This design was run with modified .lib files in place of the original ASAP7 PDK's. Gate delays, capacitances and power were changed (see the excerpt below), so these are not the results of the original ASAP7. The PDK's .lef, .gds and wire RC files are unchanged.

`src/rtl/fpu_arb_pkg.sv`:
```
// Shared types for the fpucadd arbiter: operand bundle, rounding mode and
// the tracking entry that rides alongside the adder pipeline.
package fpu_arb_pkg;

  localparam int FP_W     = 81;  // extended operand width of fpucadd
  localparam int ID_W     = 3;   // requester index width, covers up to 8 requesters
  localparam int TAGW_MAX = 16;  // tracking tag field; requester TAGW must not exceed it

  typedef logic [2:0] rmode_t;

  typedef struct packed {
    logic [FP_W-1:0] A;
    logic [FP_W-1:0] B;
    rmode_t          rmode;
    logic            isDBL;
  } fpu_op_t;

  typedef struct packed {
    logic                vld;
    logic [ID_W-1:0]     id;
    logic [TAGW_MAX-1:0] tag;
  } trk_t;

endpackage

```
`src/rtl/fpu_add_arbiter_rr.sv`:
```
// Round-robin arbiter: one-hot grant searched from the pointer, pointer moves
// to winner+1 only when a grant is issued.
module rr_arbiter
  import fpu_arb_pkg::*;
#(
  parameter int NREQ = 4
) (
  input  logic            clk,
  input  logic            rst,
  input  logic [NREQ-1:0] req,
  input  logic            en,
  output logic [NREQ-1:0] gnt,
  output logic [ID_W-1:0] gnt_id
);

  logic [ID_W-1:0]   ptr_q, ptr_d;
  logic [2*NREQ-1:0] rot;
  logic [ID_W:0]     sum;
  logic              found;

  // Rotate requests so the pointer sits at bit 0, take the first set bit,
  // then map the offset back to an absolute requester index.
  always_comb begin
    rot   = {req, req} >> ptr_q;
    found = 1'b0;
    sum   = {1'b0, ptr_q};
    for (int k = 0; k < NREQ; k++) begin
      if (!found && en && rot[k]) begin
        found = 1'b1;
        sum   = {1'b0, ptr_q} + (ID_W+1)'(k);
      end
    end
    if (sum >= (ID_W+1)'(NREQ)) sum = sum - (ID_W+1)'(NREQ);
    gnt_id = found ? sum[ID_W-1:0] : '0;
    gnt    = '0;
    for (int i = 0; i < NREQ; i++) gnt[i] = found && (int'(sum) == i);
    ptr_d = ptr_q;
    if (found) ptr_d = (int'(gnt_id) == NREQ-1) ? '0 : gnt_id + ID_W'(1);
  end

  // Pointer register.
  always_ff @(posedge clk) begin
    if (rst) ptr_q <= '0;
    else     ptr_q <= ptr_d;
  end

endmodule

```
`src/rtl/fpu_add_arbiter.sv`:
```
// Shares one fixed-latency, non-stallable fpucadd among NREQ requesters.
// Grants one op per cycle round-robin, registers it onto the adder inputs and
// carries {valid, id, tag} down a shift register aligned with the adder
// latency so each result returns one-hot to its originator.
// Optional flush port and in-flight kill: define FPU_ARB_FLUSH_EN.
module fpu_add_arbiter
  import fpu_arb_pkg::*;
#(
  parameter int NREQ = 4,
  parameter int LAT  = 3,
  parameter int TAGW = 6
) (
  input  logic                 clk,
  input  logic                 rst,
  input  logic [NREQ-1:0]      req_valid,
  output logic [NREQ-1:0]      req_ready,
  input  logic [NREQ*FP_W-1:0] req_A,
  input  logic [NREQ*FP_W-1:0] req_B,
  input  logic [NREQ*3-1:0]    req_rmode,
  input  logic [NREQ-1:0]      req_isDBL,
  input  logic [NREQ*TAGW-1:0] req_tag,
  input  logic                 issue_hold,
  output logic [FP_W-1:0]      fpu_A,
  output logic [FP_W-1:0]      fpu_B,
  output logic [2:0]           fpu_rmode,
  output logic                 fpu_isDBL,
  output logic                 fpu_en,
  input  logic [FP_W-1:0]      fpu_res,
  output logic [NREQ-1:0]      rsp_valid,
  output logic [FP_W-1:0]      rsp_res,
  output logic [TAGW-1:0]      rsp_tag
`ifdef FPU_ARB_FLUSH_EN
  ,
  input  logic                 flush
`endif
);

  logic flush_i;
`ifdef FPU_ARB_FLUSH_EN
  assign flush_i = flush;
`else
  assign flush_i = 1'b0;
`endif

  logic [ID_W-1:0] gnt_id;
  logic            xfer;
  fpu_op_t         op_sel, fpu_op_q, fpu_op_d;
  logic [TAGW-1:0] tag_sel;

  // Stage 0 is the issue register (concurrent with fpu_*); stage LAT lines up
  // with fpu_res for the same op.
  trk_t [LAT:0]    trk_q, trk_d;

  logic [NREQ-1:0] rsp_valid_q, rsp_valid_d;
  logic [FP_W-1:0] rsp_res_q, rsp_res_d;
  logic [TAGW-1:0] rsp_tag_q, rsp_tag_d;

  rr_arbiter #(.NREQ(NREQ)) u_rr (
    .clk   (clk),
    .rst   (rst),
    .req   (req_valid),
    .en    (!rst && !issue_hold && !flush_i),
    .gnt   (req_ready),
    .gnt_id(gnt_id)
  );

  assign xfer = |req_ready;

  // Select the winner's operands; grant is one-hot so an OR-mux suffices.
  always_comb begin
    op_sel  = '0;
    tag_sel = '0;
    for (int i = 0; i < NREQ; i++) begin
      if (req_ready[i]) begin
        op_sel.A     = req_A[i*FP_W +: FP_W];
        op_sel.B     = req_B[i*FP_W +: FP_W];
        op_sel.rmode = req_rmode[i*3 +: 3];
        op_sel.isDBL = req_isDBL[i];
        tag_sel      = req_tag[i*TAGW +: TAGW];
      end
    end
  end

  // Next state: adder inputs hold when idle, tracking shifts every cycle,
  // response captures fpu_res only when the aligned tracking entry is live.
  always_comb begin
    fpu_op_d = xfer ? op_sel : fpu_op_q;

    trk_d[0].vld = xfer;
    trk_d[0].id  = gnt_id;
    trk_d[0].tag = TAGW_MAX'(tag_sel);
    for (int k = 1; k <= LAT; k++) trk_d[k] = trk_q[k-1];
    if (flush_i) begin
      for (int k = 0; k <= LAT; k++) trk_d[k].vld = 1'b0;
    end

    rsp_valid_d = '0;
    rsp_res_d   = rsp_res_q;
    rsp_tag_d   = rsp_tag_q;
    if (trk_q[LAT].vld && !flush_i) begin
      rsp_valid_d = NREQ'(1) << trk_q[LAT].id;
      rsp_res_d   = fpu_res;
      rsp_tag_d   = TAGW'(trk_q[LAT].tag);
    end
  end

  // Issue, tracking and response registers.
  always_ff @(posedge clk) begin
    if (rst) begin
      fpu_op_q    <= '0;
      trk_q       <= '0;
      rsp_valid_q <= '0;
      rsp_res_q   <= '0;
      rsp_tag_q   <= '0;
    end else begin
      fpu_op_q    <= fpu_op_d;
      trk_q       <= trk_d;
      rsp_valid_q <= rsp_valid_d;
      rsp_res_q   <= rsp_res_d;
      rsp_tag_q   <= rsp_tag_d;
    end
  end

  assign fpu_A     = fpu_op_q.A;
  assign fpu_B     = fpu_op_q.B;
  assign fpu_rmode = fpu_op_q.rmode;
  assign fpu_isDBL = fpu_op_q.isDBL;
  assign fpu_en    = !rst;
  // A response landing in a flush cycle is suppressed along with the rest.
  assign rsp_valid = rsp_valid_q & {NREQ{!flush_i}};
  assign rsp_res   = rsp_res_q;
  assign rsp_tag   = rsp_tag_q;

endmodule

```
`config.mk`:
```
export PLATFORM = asap7
export DESIGN_NAME = fpu_add_arbiter
export DESIGN_NICKNAME = d
export VERILOG_FILES = /design/src/rtl/fpu_arb_pkg.sv /design/src/rtl/fpu_add_arbiter_rr.sv /design/src/rtl/fpu_add_arbiter.sv
export SDC_FILE = /design/constraint.sdc
export NUM_CORES = 1
export LEC_CHECK = 0
export ABC_CLOCK_PERIOD_IN_PS = 375
export BC_NLDM_LIB_FILES = /design/modified/asap7sc7p5t_AO_RVT_FF_nldm_211120.lib /design/modified/asap7sc7p5t_INVBUF_RVT_FF_nldm_220122.lib /design/modified/asap7sc7p5t_OA_RVT_FF_nldm_211120.lib /design/modified/asap7sc7p5t_SIMPLE_RVT_FF_nldm_211120.lib /design/modified/asap7sc7p5t_SEQ_RVT_FF_nldm_220123.lib
export BUFFER_PORTS_ARGS = -buffer_cell BUFx2_ASAP7_75t_R
export CAP_MARGIN = 0
export CORE_AREA = 1 1 34.8 35
export CORNER = BC
export DETAILED_ROUTE_END_ITERATION = 10
export DIE_AREA = 0 0 35.8 36
export GPL_ROUTABILITY_DRIVEN = 0
export PLACE_DENSITY = 0.5
export SETUP_SLACK_MARGIN = 20.0
export SYNTH_ARGS = -nofsm -noshare
export SYNTH_HDL_FRONTEND = slang
export SYNTH_HIERARCHICAL = 1
export SYNTH_MINIMUM_KEEP_SIZE = 0
export SYNTH_SLANG_ARGS = --single-unit
```
`constraint.sdc`:
```
# times in ps, capacitances in fF
create_clock -name clk -period 375 [get_ports clk]
set_clock_uncertainty 20 [all_clocks]
set_input_delay 18.75 -clock clk [delete_from_list [all_inputs] [get_ports clk]]
set_output_delay 18.75 -clock clk [all_outputs]
set_load 5 [all_outputs]
```
`asap7_excerpts/config.mk`:
```
# From asap7/config.mk (excerpt)
# A value set with ?= is a default, which the design's own settings replace.
export DONT_USE_CELLS          = *x1p*_ASAP7* *xp*_ASAP7*
export DONT_USE_CELLS          += SDF* ICG*
export IO_PLACER_H             ?= M4
export IO_PLACER_V             ?= M5
export MIN_ROUTING_LAYER       ?= M2
export MIN_CLK_ROUTING_LAYER   ?= M4
export MAX_ROUTING_LAYER       ?= M7
```
`asap7_excerpts/tech.lef`:
```
# From asap7/lef/asap7_tech_1x_201209.lef (excerpt)
LAYER M1
  TYPE ROUTING ;
  DIRECTION VERTICAL ;
  PITCH 0.036 ;
  WIDTH 0.018 ;
END M1
LAYER M2
  TYPE ROUTING ;
  DIRECTION HORIZONTAL ;
  WIDTH 0.018 ;
  PITCH 0.045 0.036 ;
END M2
LAYER M3
  TYPE ROUTING ;
  DIRECTION VERTICAL ;
  PITCH 0.036 ;
  WIDTH 0.018 ;
END M3
LAYER M4
  TYPE ROUTING ;
  DIRECTION HORIZONTAL ;
  PITCH 0.048 ;
  WIDTH 0.024 ;
END M4
LAYER M5
  TYPE ROUTING ;
  DIRECTION VERTICAL ;
  PITCH 0.048 ;
  WIDTH 0.024 ;
END M5
LAYER M6
  TYPE ROUTING ;
  DIRECTION HORIZONTAL ;
  PITCH 0.064 ;
  WIDTH 0.032 ;
END M6
LAYER M7
  TYPE ROUTING ;
  DIRECTION VERTICAL ;
  PITCH 0.064 ;
  WIDTH 0.032 ;
  TYPE ROUTING ;
  DIRECTION VERTICAL ;
END M7
# From asap7/lef/asap7sc7p5t_28_R_1x_220121a.lef (excerpt)
SITE asap7sc7p5t
  CLASS CORE ;
  SIZE 0.054 BY 0.270 ;
END asap7sc7p5t
```
`asap7_excerpts/setRC.tcl`:
```
# From asap7/setRC.tcl (excerpt)
# Resistance in kohm and capacitance in fF, per um of wire. Final timing uses extracted values instead.
set_layer_rc -layer M2 -resistance 4.62311E-02 -capacitance 1.84542E-01
set_layer_rc -layer M3 -resistance 3.63251E-02 -capacitance 1.53955E-01
set_layer_rc -layer M4 -resistance 2.03083E-02 -capacitance 1.89434E-01
set_layer_rc -layer M5 -resistance 1.93005E-02 -capacitance 1.71593E-01
set_layer_rc -layer M6 -resistance 1.18619E-02 -capacitance 1.76146E-01
set_layer_rc -layer M7 -resistance 1.25311E-02 -capacitance 1.47030E-01
set_wire_rc -signal -resistance 3.23151E-02 -capacitance 1.73323E-01
set_wire_rc -clock -resistance 5.13971E-02 -capacitance 1.44549E-01
```
`asap7_excerpts/modified/cells.lib`:
```
/* modified .lib (not the original values) */
/* Excerpt of the modified library that the flow read. Cells: for some kinds of gate, the type with
   the most total area after synthesis. It also covers part of the worst setup path after layout.
   Delay tables are given for some arcs of that path, cut to the rows and columns near its slews and
   loads. Of an arc's conditions, only those that set its delay on the path are kept. Further tables
   are examples, with their first few index points only. Units and nominal conditions, the same in
   each file, are given once. Everything else is left out. */
/* /design/modified/asap7sc7p5t_AO_RVT_FF_nldm_211120.lib (modified) */
library (asap7sc7p5t_AO_RVT_FF_nldm_211120) {
  delay_model : table_lookup;
  capacitive_load_unit (1,ff);
  leakage_power_unit : "1pW";
  time_unit : "1ps";
  voltage_unit : "1V";
  nom_voltage : 0.77;
  lu_table_template (delay_template_7x7_x1) {
    variable_1 : input_net_transition;
    variable_2 : total_output_net_capacitance;
  }
  power_lut_template (power_template_7x7_x1) {
    variable_1 : input_transition_time;
    variable_2 : total_output_net_capacitance;
  }
  cell (AO21x1_ASAP7_75t_R) {
    area : 0.08748;
    leakage_power () {
      value : 82.8353;
    }
    pin (Y) {
      direction : output;
      function : "(A1 * A2) + (B)";
      max_capacitance : 46.08;
      internal_power () {
        related_pin : "B";
        when : "(!A1 * !A2)";
        rise_power (power_template_7x7_x1) {
          index_1 ("5, 10");
          index_2 ("0.72, 1.44");
          values ( \
            "0.114598, 0.119989", \
            "0.109095, 0.113532" \
          );
        }
      }
    }
    pin (A1) {
      direction : input;
      capacitance : 0.601408;
    }
    pin (A2) {
      direction : input;
      capacitance : 0.615148;
    }
    pin (B) {
      direction : input;
      capacitance : 0.615429;
    }
  }
  cell (AO32x1_ASAP7_75t_R) {
    area : 0.11664;
    pin (Y) {
      direction : output;
      function : "(A1 * A2 * A3) + (B1 * B2)";
      max_capacitance : 46.08;
      timing () {
        related_pin : "B1";
        timing_sense : positive_unate;
        timing_type : combinational;
        when : "(A1 * A2 * !A3 * B2)";
        cell_fall (delay_template_7x7_x1) {
          index_1 ("10, 20");
          index_2 ("1.44, 2.88");
          values ( \
            "22.9882, 26.8788", \
            "25.9238, 29.8222" \
          );
        }
      }
    }
    pin (A1) {
      direction : input;
      capacitance : 0.539255;
    }
    pin (A2) {
      direction : input;
      capacitance : 0.455645;
    }
    pin (A3) {
      direction : input;
      capacitance : 0.501925;
    }
    pin (B1) {
      direction : input;
      capacitance : 0.471332;
    }
    pin (B2) {
      direction : input;
      capacitance : 0.429796;
    }
  }
  cell (AOI211x1_ASAP7_75t_R) {
    area : 0.17496;
    pin (Y) {
      direction : output;
      function : "(!A1 * !B * !C) + (!A2 * !B * !C)";
      max_capacitance : 46.08;
      timing () {
        related_pin : "B";
        timing_sense : negative_unate;
        timing_type : combinational;
        when : "(!A1 * A2 * !C)";
        cell_fall (delay_template_7x7_x1) {
          index_1 ("20, 40");
          index_2 ("1.44, 2.88");
          values ( \
            "12.0034, 15.6782", \
            "15.6247, 20.4376" \
          );
        }
      }
    }
    pin (A1) {
      direction : input;
      capacitance : 0.888297;
    }
    pin (A2) {
      direction : input;
      capacitance : 0.96709;
    }
    pin (B) {
      direction : input;
      capacitance : 0.945821;
    }
    pin (C) {
      direction : input;
      capacitance : 1.02789;
    }
  }
}
/* /design/modified/asap7sc7p5t_INVBUF_RVT_FF_nldm_220122.lib (modified) */
library (asap7sc7p5t_INVBUF_RVT_FF_nldm_211120) {
  lu_table_template (delay_template_7x7_x1) {
    variable_1 : input_net_transition;
    variable_2 : total_output_net_capacitance;
  }
  cell (BUFx2_ASAP7_75t_R) {
    area : 0.0729;
    leakage_power () {
      value : 73.062;
    }
    pin (Y) {
      direction : output;
      function : "A";
      max_capacitance : 92.16;
    }
    pin (A) {
      direction : input;
      capacitance : 0.525108;
    }
  }
  cell (BUFx3_ASAP7_75t_R) {
    area : 0.08748;
    pin (Y) {
      direction : output;
      function : "A";
      max_capacitance : 92.16;
      timing () {
        related_pin : "A";
        timing_sense : positive_unate;
        timing_type : combinational;
        cell_fall (delay_template_7x7_x1) {
          index_1 ("10, 20, 40");
          index_2 ("1.44, 2.88, 5.76");
          values ( \
            "11.8587, 13.2447, 15.5749", \
            "14.5112, 15.8939, 18.2286", \
            "18.4529, 19.9464, 22.3846" \
          );
        }
      }
    }
    pin (A) {
      direction : input;
      capacitance : 0.631097;
    }
  }
  cell (INVx1_ASAP7_75t_R) {
    area : 0.04374;
    leakage_power () {
      value : 20.222;
    }
    pin (Y) {
      direction : output;
      function : "!A";
      max_capacitance : 46.08;
      timing () {
        related_pin : "A";
        timing_sense : negative_unate;
        timing_type : combinational;
        cell_rise (delay_template_7x7_x1) {
          index_1 ("5, 10, 20");
          index_2 ("0.72, 1.44");
          values ( \
            "5.66287, 7.81609", \
            "7.27438, 9.64965", \
            "9.55497, 12.7101" \
          );
        }
      }
    }
    pin (A) {
      direction : input;
      capacitance : 0.670042;
    }
  }
}
/* /design/modified/asap7sc7p5t_OA_RVT_FF_nldm_211120.lib (modified) */
library (asap7sc7p5t_OA_RVT_FF_nldm_211120) {
  lu_table_template (delay_template_7x7_x1) {
    variable_1 : input_net_transition;
    variable_2 : total_output_net_capacitance;
  }
  power_lut_template (power_template_7x7_x1) {
    variable_1 : input_transition_time;
    variable_2 : total_output_net_capacitance;
  }
  cell (OA21x2_ASAP7_75t_R) {
    area : 0.10206;
    leakage_power () {
      value : 78.1394;
    }
    pin (Y) {
      direction : output;
      function : "(A1 * B) + (A2 * B)";
      max_capacitance : 92.16;
      timing () {
        related_pin : "A1";
        timing_sense : positive_unate;
        timing_type : combinational;
        cell_rise (delay_template_7x7_x1) {
          index_1 ("5, 10");
          index_2 ("1.44, 2.88");
          values ( \
            "13.0975, 15.2166", \
            "14.3213, 16.441" \
          );
        }
      }
      internal_power () {
        related_pin : "B";
        when : "(!A1 * A2)";
        rise_power (power_template_7x7_x1) {
          index_1 ("5, 10, 20");
          index_2 ("1.44, 2.88, 5.76");
          values ( \
            "0.168036, 0.175812, 0.184478", \
            "0.16347, 0.17073, 0.179856", \
            "0.159789, 0.164985, 0.168185" \
          );
        }
      }
    }
    pin (A1) {
      direction : input;
      capacitance : 0.414299;
    }
    pin (A2) {
      direction : input;
      capacitance : 0.434488;
    }
    pin (B) {
      direction : input;
      capacitance : 0.426335;
    }
  }
}
/* /design/modified/asap7sc7p5t_SIMPLE_RVT_FF_nldm_211120.lib (modified) */
library (asap7sc7p5t_SIMPLE_RVT_FF_nldm_250407) {
  lu_table_template (delay_template_7x7) {
    variable_1 : input_net_transition;
    variable_2 : total_output_net_capacitance;
  }
  cell (AND2x2_ASAP7_75t_R) {
    area : 0.08748;
    cell_leakage_power : 105.098;
    leakage_power () {
      value : 105.098;
    }
    pin (Y) {
      direction : output;
      function : "(A * B)";
      max_capacitance : 92.16;
    }
    pin (A) {
      direction : input;
      capacitance : 0.390214;
    }
    pin (B) {
      direction : input;
      capacitance : 0.398138;
    }
  }
  cell (AND4x1_ASAP7_75t_R) {
    area : 0.10206;
    pin (Y) {
      direction : output;
      function : "(A * B * C * D)";
      max_capacitance : 46.08;
      timing () {
        related_pin : "D";
        timing_sense : positive_unate;
        timing_type : combinational;
        cell_fall (delay_template_7x7) {
          index_1 ("5, 10, 20");
          index_2 ("0.72, 1.44");
          values ( \
            "9.31195, 10.8737", \
            "10.6458, 12.1998", \
            "13.0265, 14.5936" \
          );
        }
      }
    }
    pin (A) {
      direction : input;
      capacitance : 0.453737;
    }
    pin (B) {
      direction : input;
      capacitance : 0.423563;
    }
    pin (C) {
      direction : input;
      capacitance : 0.422357;
    }
    pin (D) {
      direction : input;
      capacitance : 0.434739;
    }
  }
  cell (NAND2x1_ASAP7_75t_R) {
    area : 0.08748;
    cell_leakage_power : 84.7064;
    leakage_power () {
      value : 84.7064;
    }
    pin (Y) {
      direction : output;
      function : "(!A) + (!B)";
      max_capacitance : 46.08;
      timing () {
        related_pin : "A";
        timing_sense : negative_unate;
        timing_type : combinational;
        cell_rise (delay_template_7x7) {
          index_1 ("5, 10");
          index_2 ("0.72, 1.44, 2.88");
          values ( \
            "5.35091, 6.73247, 9.41802", \
            "6.48185, 7.87166, 10.5755" \
          );
        }
      }
    }
    pin (A) {
      direction : input;
      capacitance : 1.08977;
    }
    pin (B) {
      direction : input;
      capacitance : 1.09136;
    }
  }
  cell (NOR2x1_ASAP7_75t_R) {
    area : 0.08748;
    cell_leakage_power : 33.9459;
    leakage_power () {
      value : 33.9459;
    }
    pin (Y) {
      direction : output;
      function : "(!A * !B)";
      max_capacitance : 46.08;
      timing () {
        related_pin : "A";
        timing_sense : negative_unate;
        timing_type : combinational;
        cell_rise (delay_template_7x7) {
          index_1 ("5, 10, 20");
          index_2 ("0.72, 1.44, 2.88");
          values ( \
            "5.28561, 6.75721, 9.63547", \
            "6.23502, 7.75359, 10.6463", \
            "7.45817, 9.26872, 12.4829" \
          );
        }
      }
    }
    pin (A) {
      direction : input;
      capacitance : 1.04586;
    }
    pin (B) {
      direction : input;
      capacitance : 1.06002;
    }
  }
  cell (OR2x2_ASAP7_75t_R) {
    area : 0.08748;
    cell_leakage_power : 110.003;
    leakage_power () {
      value : 110.003;
    }
    pin (Y) {
      direction : output;
      function : "(A) + (B)";
      max_capacitance : 92.16;
    }
    pin (A) {
      direction : input;
      capacitance : 0.419107;
    }
    pin (B) {
      direction : input;
      capacitance : 0.417591;
    }
  }
  cell (OR4x1_ASAP7_75t_R) {
    area : 0.10206;
    pin (Y) {
      direction : output;
      function : "(A) + (B) + (C) + (D)";
      max_capacitance : 46.08;
      timing () {
        related_pin : "D";
        timing_sense : positive_unate;
        timing_type : combinational;
        cell_fall (delay_template_7x7) {
          index_1 ("5, 10, 20");
          index_2 ("0.72, 1.44");
          values ( \
            "28.2799, 31.4742", \
            "29.1624, 32.3543", \
            "30.8342, 34.0349" \
          );
        }
      }
    }
    pin (A) {
      direction : input;
      capacitance : 0.479559;
    }
    pin (B) {
      direction : input;
      capacitance : 0.447961;
    }
    pin (C) {
      direction : input;
      capacitance : 0.447004;
    }
    pin (D) {
      direction : input;
      capacitance : 0.460223;
    }
  }
  cell (TIELOx1_ASAP7_75t_R) {
    area : 0.04374;
    cell_leakage_power : 1.78769;
    leakage_power () {
      value : 1.78769;
    }
    pin (L) {
      direction : output;
      function : "0";
    }
  }
  cell (XNOR2x1_ASAP7_75t_R) {
    area : 0.17496;
    cell_leakage_power : 92.9036;
    leakage_power () {
      value : 92.9036;
    }
    pin (Y) {
      direction : output;
      function : "(A * B) + (!A * !B)";
      max_capacitance : 46.08;
      timing () {
        related_pin : "B";
        timing_sense : non_unate;
        timing_type : combinational;
        cell_rise (delay_template_7x7) {
          index_1 ("10, 20");
          index_2 ("1.44, 2.88, 5.76");
          values ( \
            "9.98844, 13.5293, 20.4814", \
            "11.9699, 15.7751, 22.7358" \
          );
        }
      }
    }
    pin (A) {
      direction : input;
      capacitance : 1.16004;
    }
    pin (B) {
      direction : input;
      capacitance : 1.17248;
    }
  }
}
/* /design/modified/asap7sc7p5t_SEQ_RVT_FF_nldm_220123.lib (modified) */
library (asap7sc7p5t_SEQ_RVT_FF_nldm_220123) {
  lu_table_template (delay_template_7x7) {
    variable_1 : input_net_transition;
    variable_2 : total_output_net_capacitance;
  }
  power_lut_template (passive_power_template_7x1) {
    variable_1 : input_transition_time;
  }
  cell (DFFHQNx1_ASAP7_75t_R) {
    area : 0.2916;
    leakage_power () {
      value : 125.079;
    }
    pin (QN) {
      direction : output;
      function : "IQN";
      max_capacitance : 46.08;
    }
    pin (CLK) {
      direction : input;
      capacitance : 0.360187;
      internal_power () {
        when : "(!D * !QN)";
        fall_power (passive_power_template_7x1) {
          index_1 ("5, 10, 20");
          values ( \
            "0.642345, 0.63716, 0.632546" \
          );
        }
      }
    }
    pin (D) {
      direction : input;
      capacitance : 0.428731;
    }
    ff (IQN,IQNN) {
      clocked_on : "CLK";
      next_state : "!D";
    }
  }
  cell (DFFHQNx2_ASAP7_75t_R) {
    area : 0.30618;
    pin (QN) {
      direction : output;
      function : "IQN";
      max_capacitance : 92.16;
      timing () {
        related_pin : "CLK";
        timing_sense : non_unate;
        timing_type : rising_edge;
        cell_fall (delay_template_7x7) {
          index_1 ("5, 10");
          index_2 ("5.76, 11.52");
          values ( \
            "37.8873, 45.2302", \
            "39.0459, 46.3888" \
          );
        }
      }
    }
    pin (CLK) {
      direction : input;
      capacitance : 0.360152;
    }
    pin (D) {
      direction : input;
      capacitance : 0.428872;
    }
    ff (IQN,IQNN) {
      clocked_on : "CLK";
      next_state : "!D";
    }
  }
}
```
Results with the modified .lib:
======== Use of the excerpt's cells after synthesis ========
instances and area
  cell type         number  area (um^2)
  DFFHQNx1          299     87.188
  AO21x1            504     44.090
  OA21x2            184     18.779
  BUFx2             240     17.496
  AND2x2            177     15.484
  INVx1             272     11.897
  OR2x2             81      7.086
  NOR2x1            33      2.887
  BUFx3             22      1.925
  NAND2x1           10      0.875
  AND4x1            8       0.816
  AOI211x1          3       0.525
  AO32x1            2       0.233
  OR4x1             2       0.204
  XNOR2x1           1       0.175
  TIELOx1           1       0.044
  other types (17)  306     40.241
  all cells         2145    249.945

======== Cell delays on the worst setup path of the routed design ========
Extracted parasitics: loads include the wires, and delays are computed at the effective capacitance, not at the whole load.
start of the path
  path kind ............................... register -> register
  launch clock arrival .................... 60.1 ps
arcs
  cell type  pins       transitions   wire delay to the input (ps)  input transition (ps)  fanout  load (fF)  arc delay (ps)
  DFFHQNx2   CLK -> QN  rise -> fall  0.0                           9.7                    10      7.60       41.1
  BUFx3      A -> Y     fall -> fall  0.3                           25.9                   6       5.30       18.8
  AND4x1     D -> Y     fall -> fall  0.3                           11.4                   1       0.53       10.5
  OR4x1      D -> Y     fall -> fall  0.0                           4.2                    2       1.01       29.4
  AO32x1     B1 -> Y    fall -> fall  0.1                           12.6                   2       2.04       25.2
  XNOR2x1    B -> Y     fall -> rise  0.3                           14.6                   3       2.39       13.3
  AOI211x1   B -> Y     rise -> fall  0.2                           20.9                   2       1.76       13.0
  BUFx6f     A -> Y     fall -> fall  0.1                           27.0                   33      35.18      24.2
  BUFx6f     A -> Y     fall -> fall  7.2                           38.8                   53      46.55      22.1
  AO21x1     B -> Y     fall -> fall  36.9                          117.9                  1       1.25       30.0
  AO21x1     B -> Y     fall -> fall  0.2                           11.2                   1       1.28       17.1
  AO21x1     B -> Y     fall -> fall  0.2                           10.6                   1       0.66       15.2
  AO22x2     B1 -> Y    fall -> fall  0.1                           7.4                    1       0.69       17.3
at the end point
  arrival time ............................ 383.4 ps
  required time ........................... 410.1 ps
  setup slack ............................. 26.7 ps

Results with the modified .lib:
==> flow_summary.json <==
{
  "r2r_start": "u_rr/ptr_q[0]$_SDFFE_PP0P_",
  "arrival_ps": 383,
  "die_area_mm2": 0.00129,
  "die_w_um": 35.8,
  "core-area_mm2": 0.00114,
  "hp-class": "primary input to flop",
  "cts_setup_buffers": 0,
  "combPwrFrac": 0.325,
  "p_int_mw": 1.93,
  "area_delta_synth_final_pct": 73.4,
  "r2r_end": "fpu_B[41]$_SDFFE_PP0P_",
  "whs_endpoint": "fpu_B[27]$_SDFFE_PP0P_",
  "cts_tree": "done",
  "vdd_drop_max_mv": 2.80,
  "yosys.area.top_type": "DFFHQNx1",
  "h-tree-depth": 1,
  "run_status": "finished, violations left",
  "p_clk_frac": 0.264,
  "drt-total-wl_um": 12800,
  "cts.sinks": 299,
  "start_util": 0.219,
  "hold_violations": 168,
  "drv_slew": 0,
  "yosys_most_used_dff": "DFFHQNx1",
  "netlist_area_um2": 250,
  "final_area_um2": 433,
  "grt_pass1_wl_um": 16500,
  "place_area_um2": 320,
  "p_leak_nw": 273,
  "grt_overflow": 0,
  "r2r_slack_ps": 27,
  "grt_max_degree": 99,
  "dpl.hpwl_um": 9340,
  "crit_required_ps": 410,
  "holdWs_ps": -20.2,
  "pin_count": 1038,
  "synth_cell_types": 33,
  "fin_crit_ps": 348,
  "drc": 0,
  "fin_tns_setup_ps": 0,
  "min_period_over_period": 0.929,
  "worstHoldStart": "req_B[108]",
  "avgSynthCellArea_um2": 0.117,
  "slew_headroom": 0.549,
  "min_path_cells": 5,
  "setup.worst_path.class": "flop to flop",
  "finalSetupViolations": 0,
  "rsz0062_at_grt": "false",
  "tightestPinTransition_ps": 144,
  "worstSetupStartpointType": "flop",
  "p_sw_mw": 0.825,
  "clock_latency_ps": 60,
  "max_freq_mhz": 2870,
  "r2r_cells": 12,
  "grt_use_total": 0.108,
  "route.vias.total": 30600,
  "endpoint_kind": "flop",
  "avgRoutedWirePerCell_um": 2.68,
  "drt_iter0_drc": 488,
  "ys_warn_count": 33,
  "root_buffer": "BUFx8",
  "diodes": 0,
  "drive_above_1_share": 0.734,
  "synth-seq-cells": 299,
  "synth_top_area_frac": 0.349,
  "fp.dieH_um": 36,
  "avgViaCountPerCell": 6.42,
  "synthTopCellsByArea": "DFFHQNx1 35%, AO21x1 18%, AO22x2 8.2%, OA21x2 7.5%, BUFx2 7.0%",
  "cts_buffers": 19,
  "synth_cells": 2145,
  "cts_buffer_depth": 3,
  "seqPwrFrac": 0.411,
  "row_count": 125,
  "syn_nets": 2921,
  "cap_violations": 0,
  "firstDrtPassIters": 4,
  "fin_nets": 5226,
  "path_clk_slew_ps": 12,
  "grt_pass1_vias": 24900,
  "synthArstFlopShare": 0,
  "violations": "hold timing",
  "io_buffers": 1037,
  "worstPathMaxFanout": 53,
  "ys_seq_area_frac": 0.349,
  "fill_cells": 5557,
  "ant_nets": 0,
  "finalPower_mw": 2.76,
  "sw_frac_of_total": 0.299,
  "power_density_mw_per_mm2": 6370
}
-- cell type report --
class	instances	area, µm²	area share
Clock buffer	24	6.11	0.0141
Clock inverter	10	0.933	0.00215
Inverter	276	12.2	0.0282
Multi-Input combinational cell	1290	129	0.298
Sequential cell	299	87.2	0.201
Tap cell	313	9.13	0.0211
Tie cell	1	0.0437	0.000101
Timing Repair Buffer	2563	189	0.436
-- kinds of logic after synthesis --
family                 synth area share
XOR/XNOR                        0.00134
flip-flops                        0.349
AND/OR/NAND/NOR                   0.119
AO/OA/AOI/OAI                     0.394
buffers and inverters             0.137
other                          0.000175
-- per-layer routing --
metal | GRT usage | up-vias | share of wire | routed length (µm)
M7 | 0 | - | 0 | 0
M6 | 0 | 0 | 0.00016 | 2
M5 | 0.0735 | 14 | 0.10 | 1280
M4 | 0.0583 | 733 | 0.14 | 1840
M3 | 0.179 | 2607 | 0.42 | 5330
M2 | 0.227 | 15500 | 0.34 | 4330
M1 | - | 11800 | - | -
-- Yosys cell counts, drive strengths merged (3+ instances only) --
library cell / number
OA211: 90
AND2: 178
AO21: 504
AO22: 166
OR2: 81
DFFHQN: 299
INV: 276
OR3: 3
AOI211: 3
NAND2: 10
AND4: 8
NOR2: 33
AND3: 17
OA21: 184
BUF: 279
-- flip-flops by register name, summed over array words and instances (netlist names) --
name,cells
trk_d,27
rsp_valid_q,4
trk_q,13
fpu_A,81
rsp_res,81
fpu_isDBL,1
fpu_rmode,3
rsp_tag,6
u_rr/ptr_q,2
fpu_B,81
-- cell usage in the layout, fill, tap and decap left out, drive strengths merged, types with 3 or more instances in the layout --
cell	Yosys	routed
DFFHQN	299	299
NAND2	10	10
OA21	184	184
BUF	279	2587
OA211	90	90
NOR2	33	33
AOI211	3	3
AND4	8	8
AO21	504	504
OR3	3	3
AND2	178	178
INV	276	285
OR2	81	81
AO22	166	166
AND3	17	17
-- critical path, cell delays in order (launching register included) --
cell and delay [ps]:
DFFHQNx2 41, BUFx3 19, AND4x1 11, OR4x1 29, AO32x1 25, XNOR2x1 13
AOI211x1 13, BUFx6f 24, BUFx6f 22, AO21x1 30, AO21x1 17, AO21x1 15
AO22x2 17
-- what timing repair did --
action                                  CTS  global route
gates resized for setup                   0             5
endpoints found under the setup margin    0            40
hold endpoints to repair                287           223
hold buffers                            664           797
-- power groups by stage --
| stage | logic (mW) | registers, mW | clock network [mW] |
|---|---|---|---|
| after floorplan | 0.419 | 1.16 | 0 |
| after global placement | 0.643 | 1.16 | 0 |
| after detailed placement | 0.643 | 1.16 | 0 |
| after CTS | 0.752 | 1.13 | 0.745 |
| after global routing | 0.936 | 1.13 | 0.780 |
| final | 0.898 | 1.13 | 0.729 |
-- per-stage QoR --
stage / hold slack [ps] / util / std cells / setup slack [ps]
after floorplan: 3.55 / - / 2145 / 79.5
after global placement: 3.58 / 0.281 / 3281 / 27.5
after detailed placement: 3.72 / 0.281 / 3281 / 30.1
after CTS: -52.4 / 0.329 / 3979 / 24.8
after global routing: -25.6 / 0.380 / 4776 / 19.1
final: -20.2 / 0.380 / 4776 / 26.7
-- how the worst max path moves through the flow --
stage / start / to / slack (ps) / cells after the start
3_5_place_dp: u_rr/ptr_q[0]$_SDFFE_PP0P_ / fpu_B[41]$_SDFFE_PP0P_ / 30 / 11
4_1_cts: u_rr/ptr_q[0]$_SDFFE_PP0P_ / fpu_B[10]$_SDFFE_PP0P_ / 25 / 12
6_report: u_rr/ptr_q[0]$_SDFFE_PP0P_ / fpu_B[41]$_SDFFE_PP0P_ / 27 / 12
5_1_grt: u_rr/ptr_q[0]$_SDFFE_PP0P_ / fpu_B[41]$_SDFFE_PP0P_ / 19 / 12
2_1_floorplan: u_rr/ptr_q[0]$_SDFFE_PP0P_ / fpu_A[0]$_SDFFE_PP0P_ / 80 / 13
3_3_place_gp: u_rr/ptr_q[0]$_SDFFE_PP0P_ / fpu_B[41]$_SDFFE_PP0P_ / 27 / 11
Power figures use the tool's default switching activity.
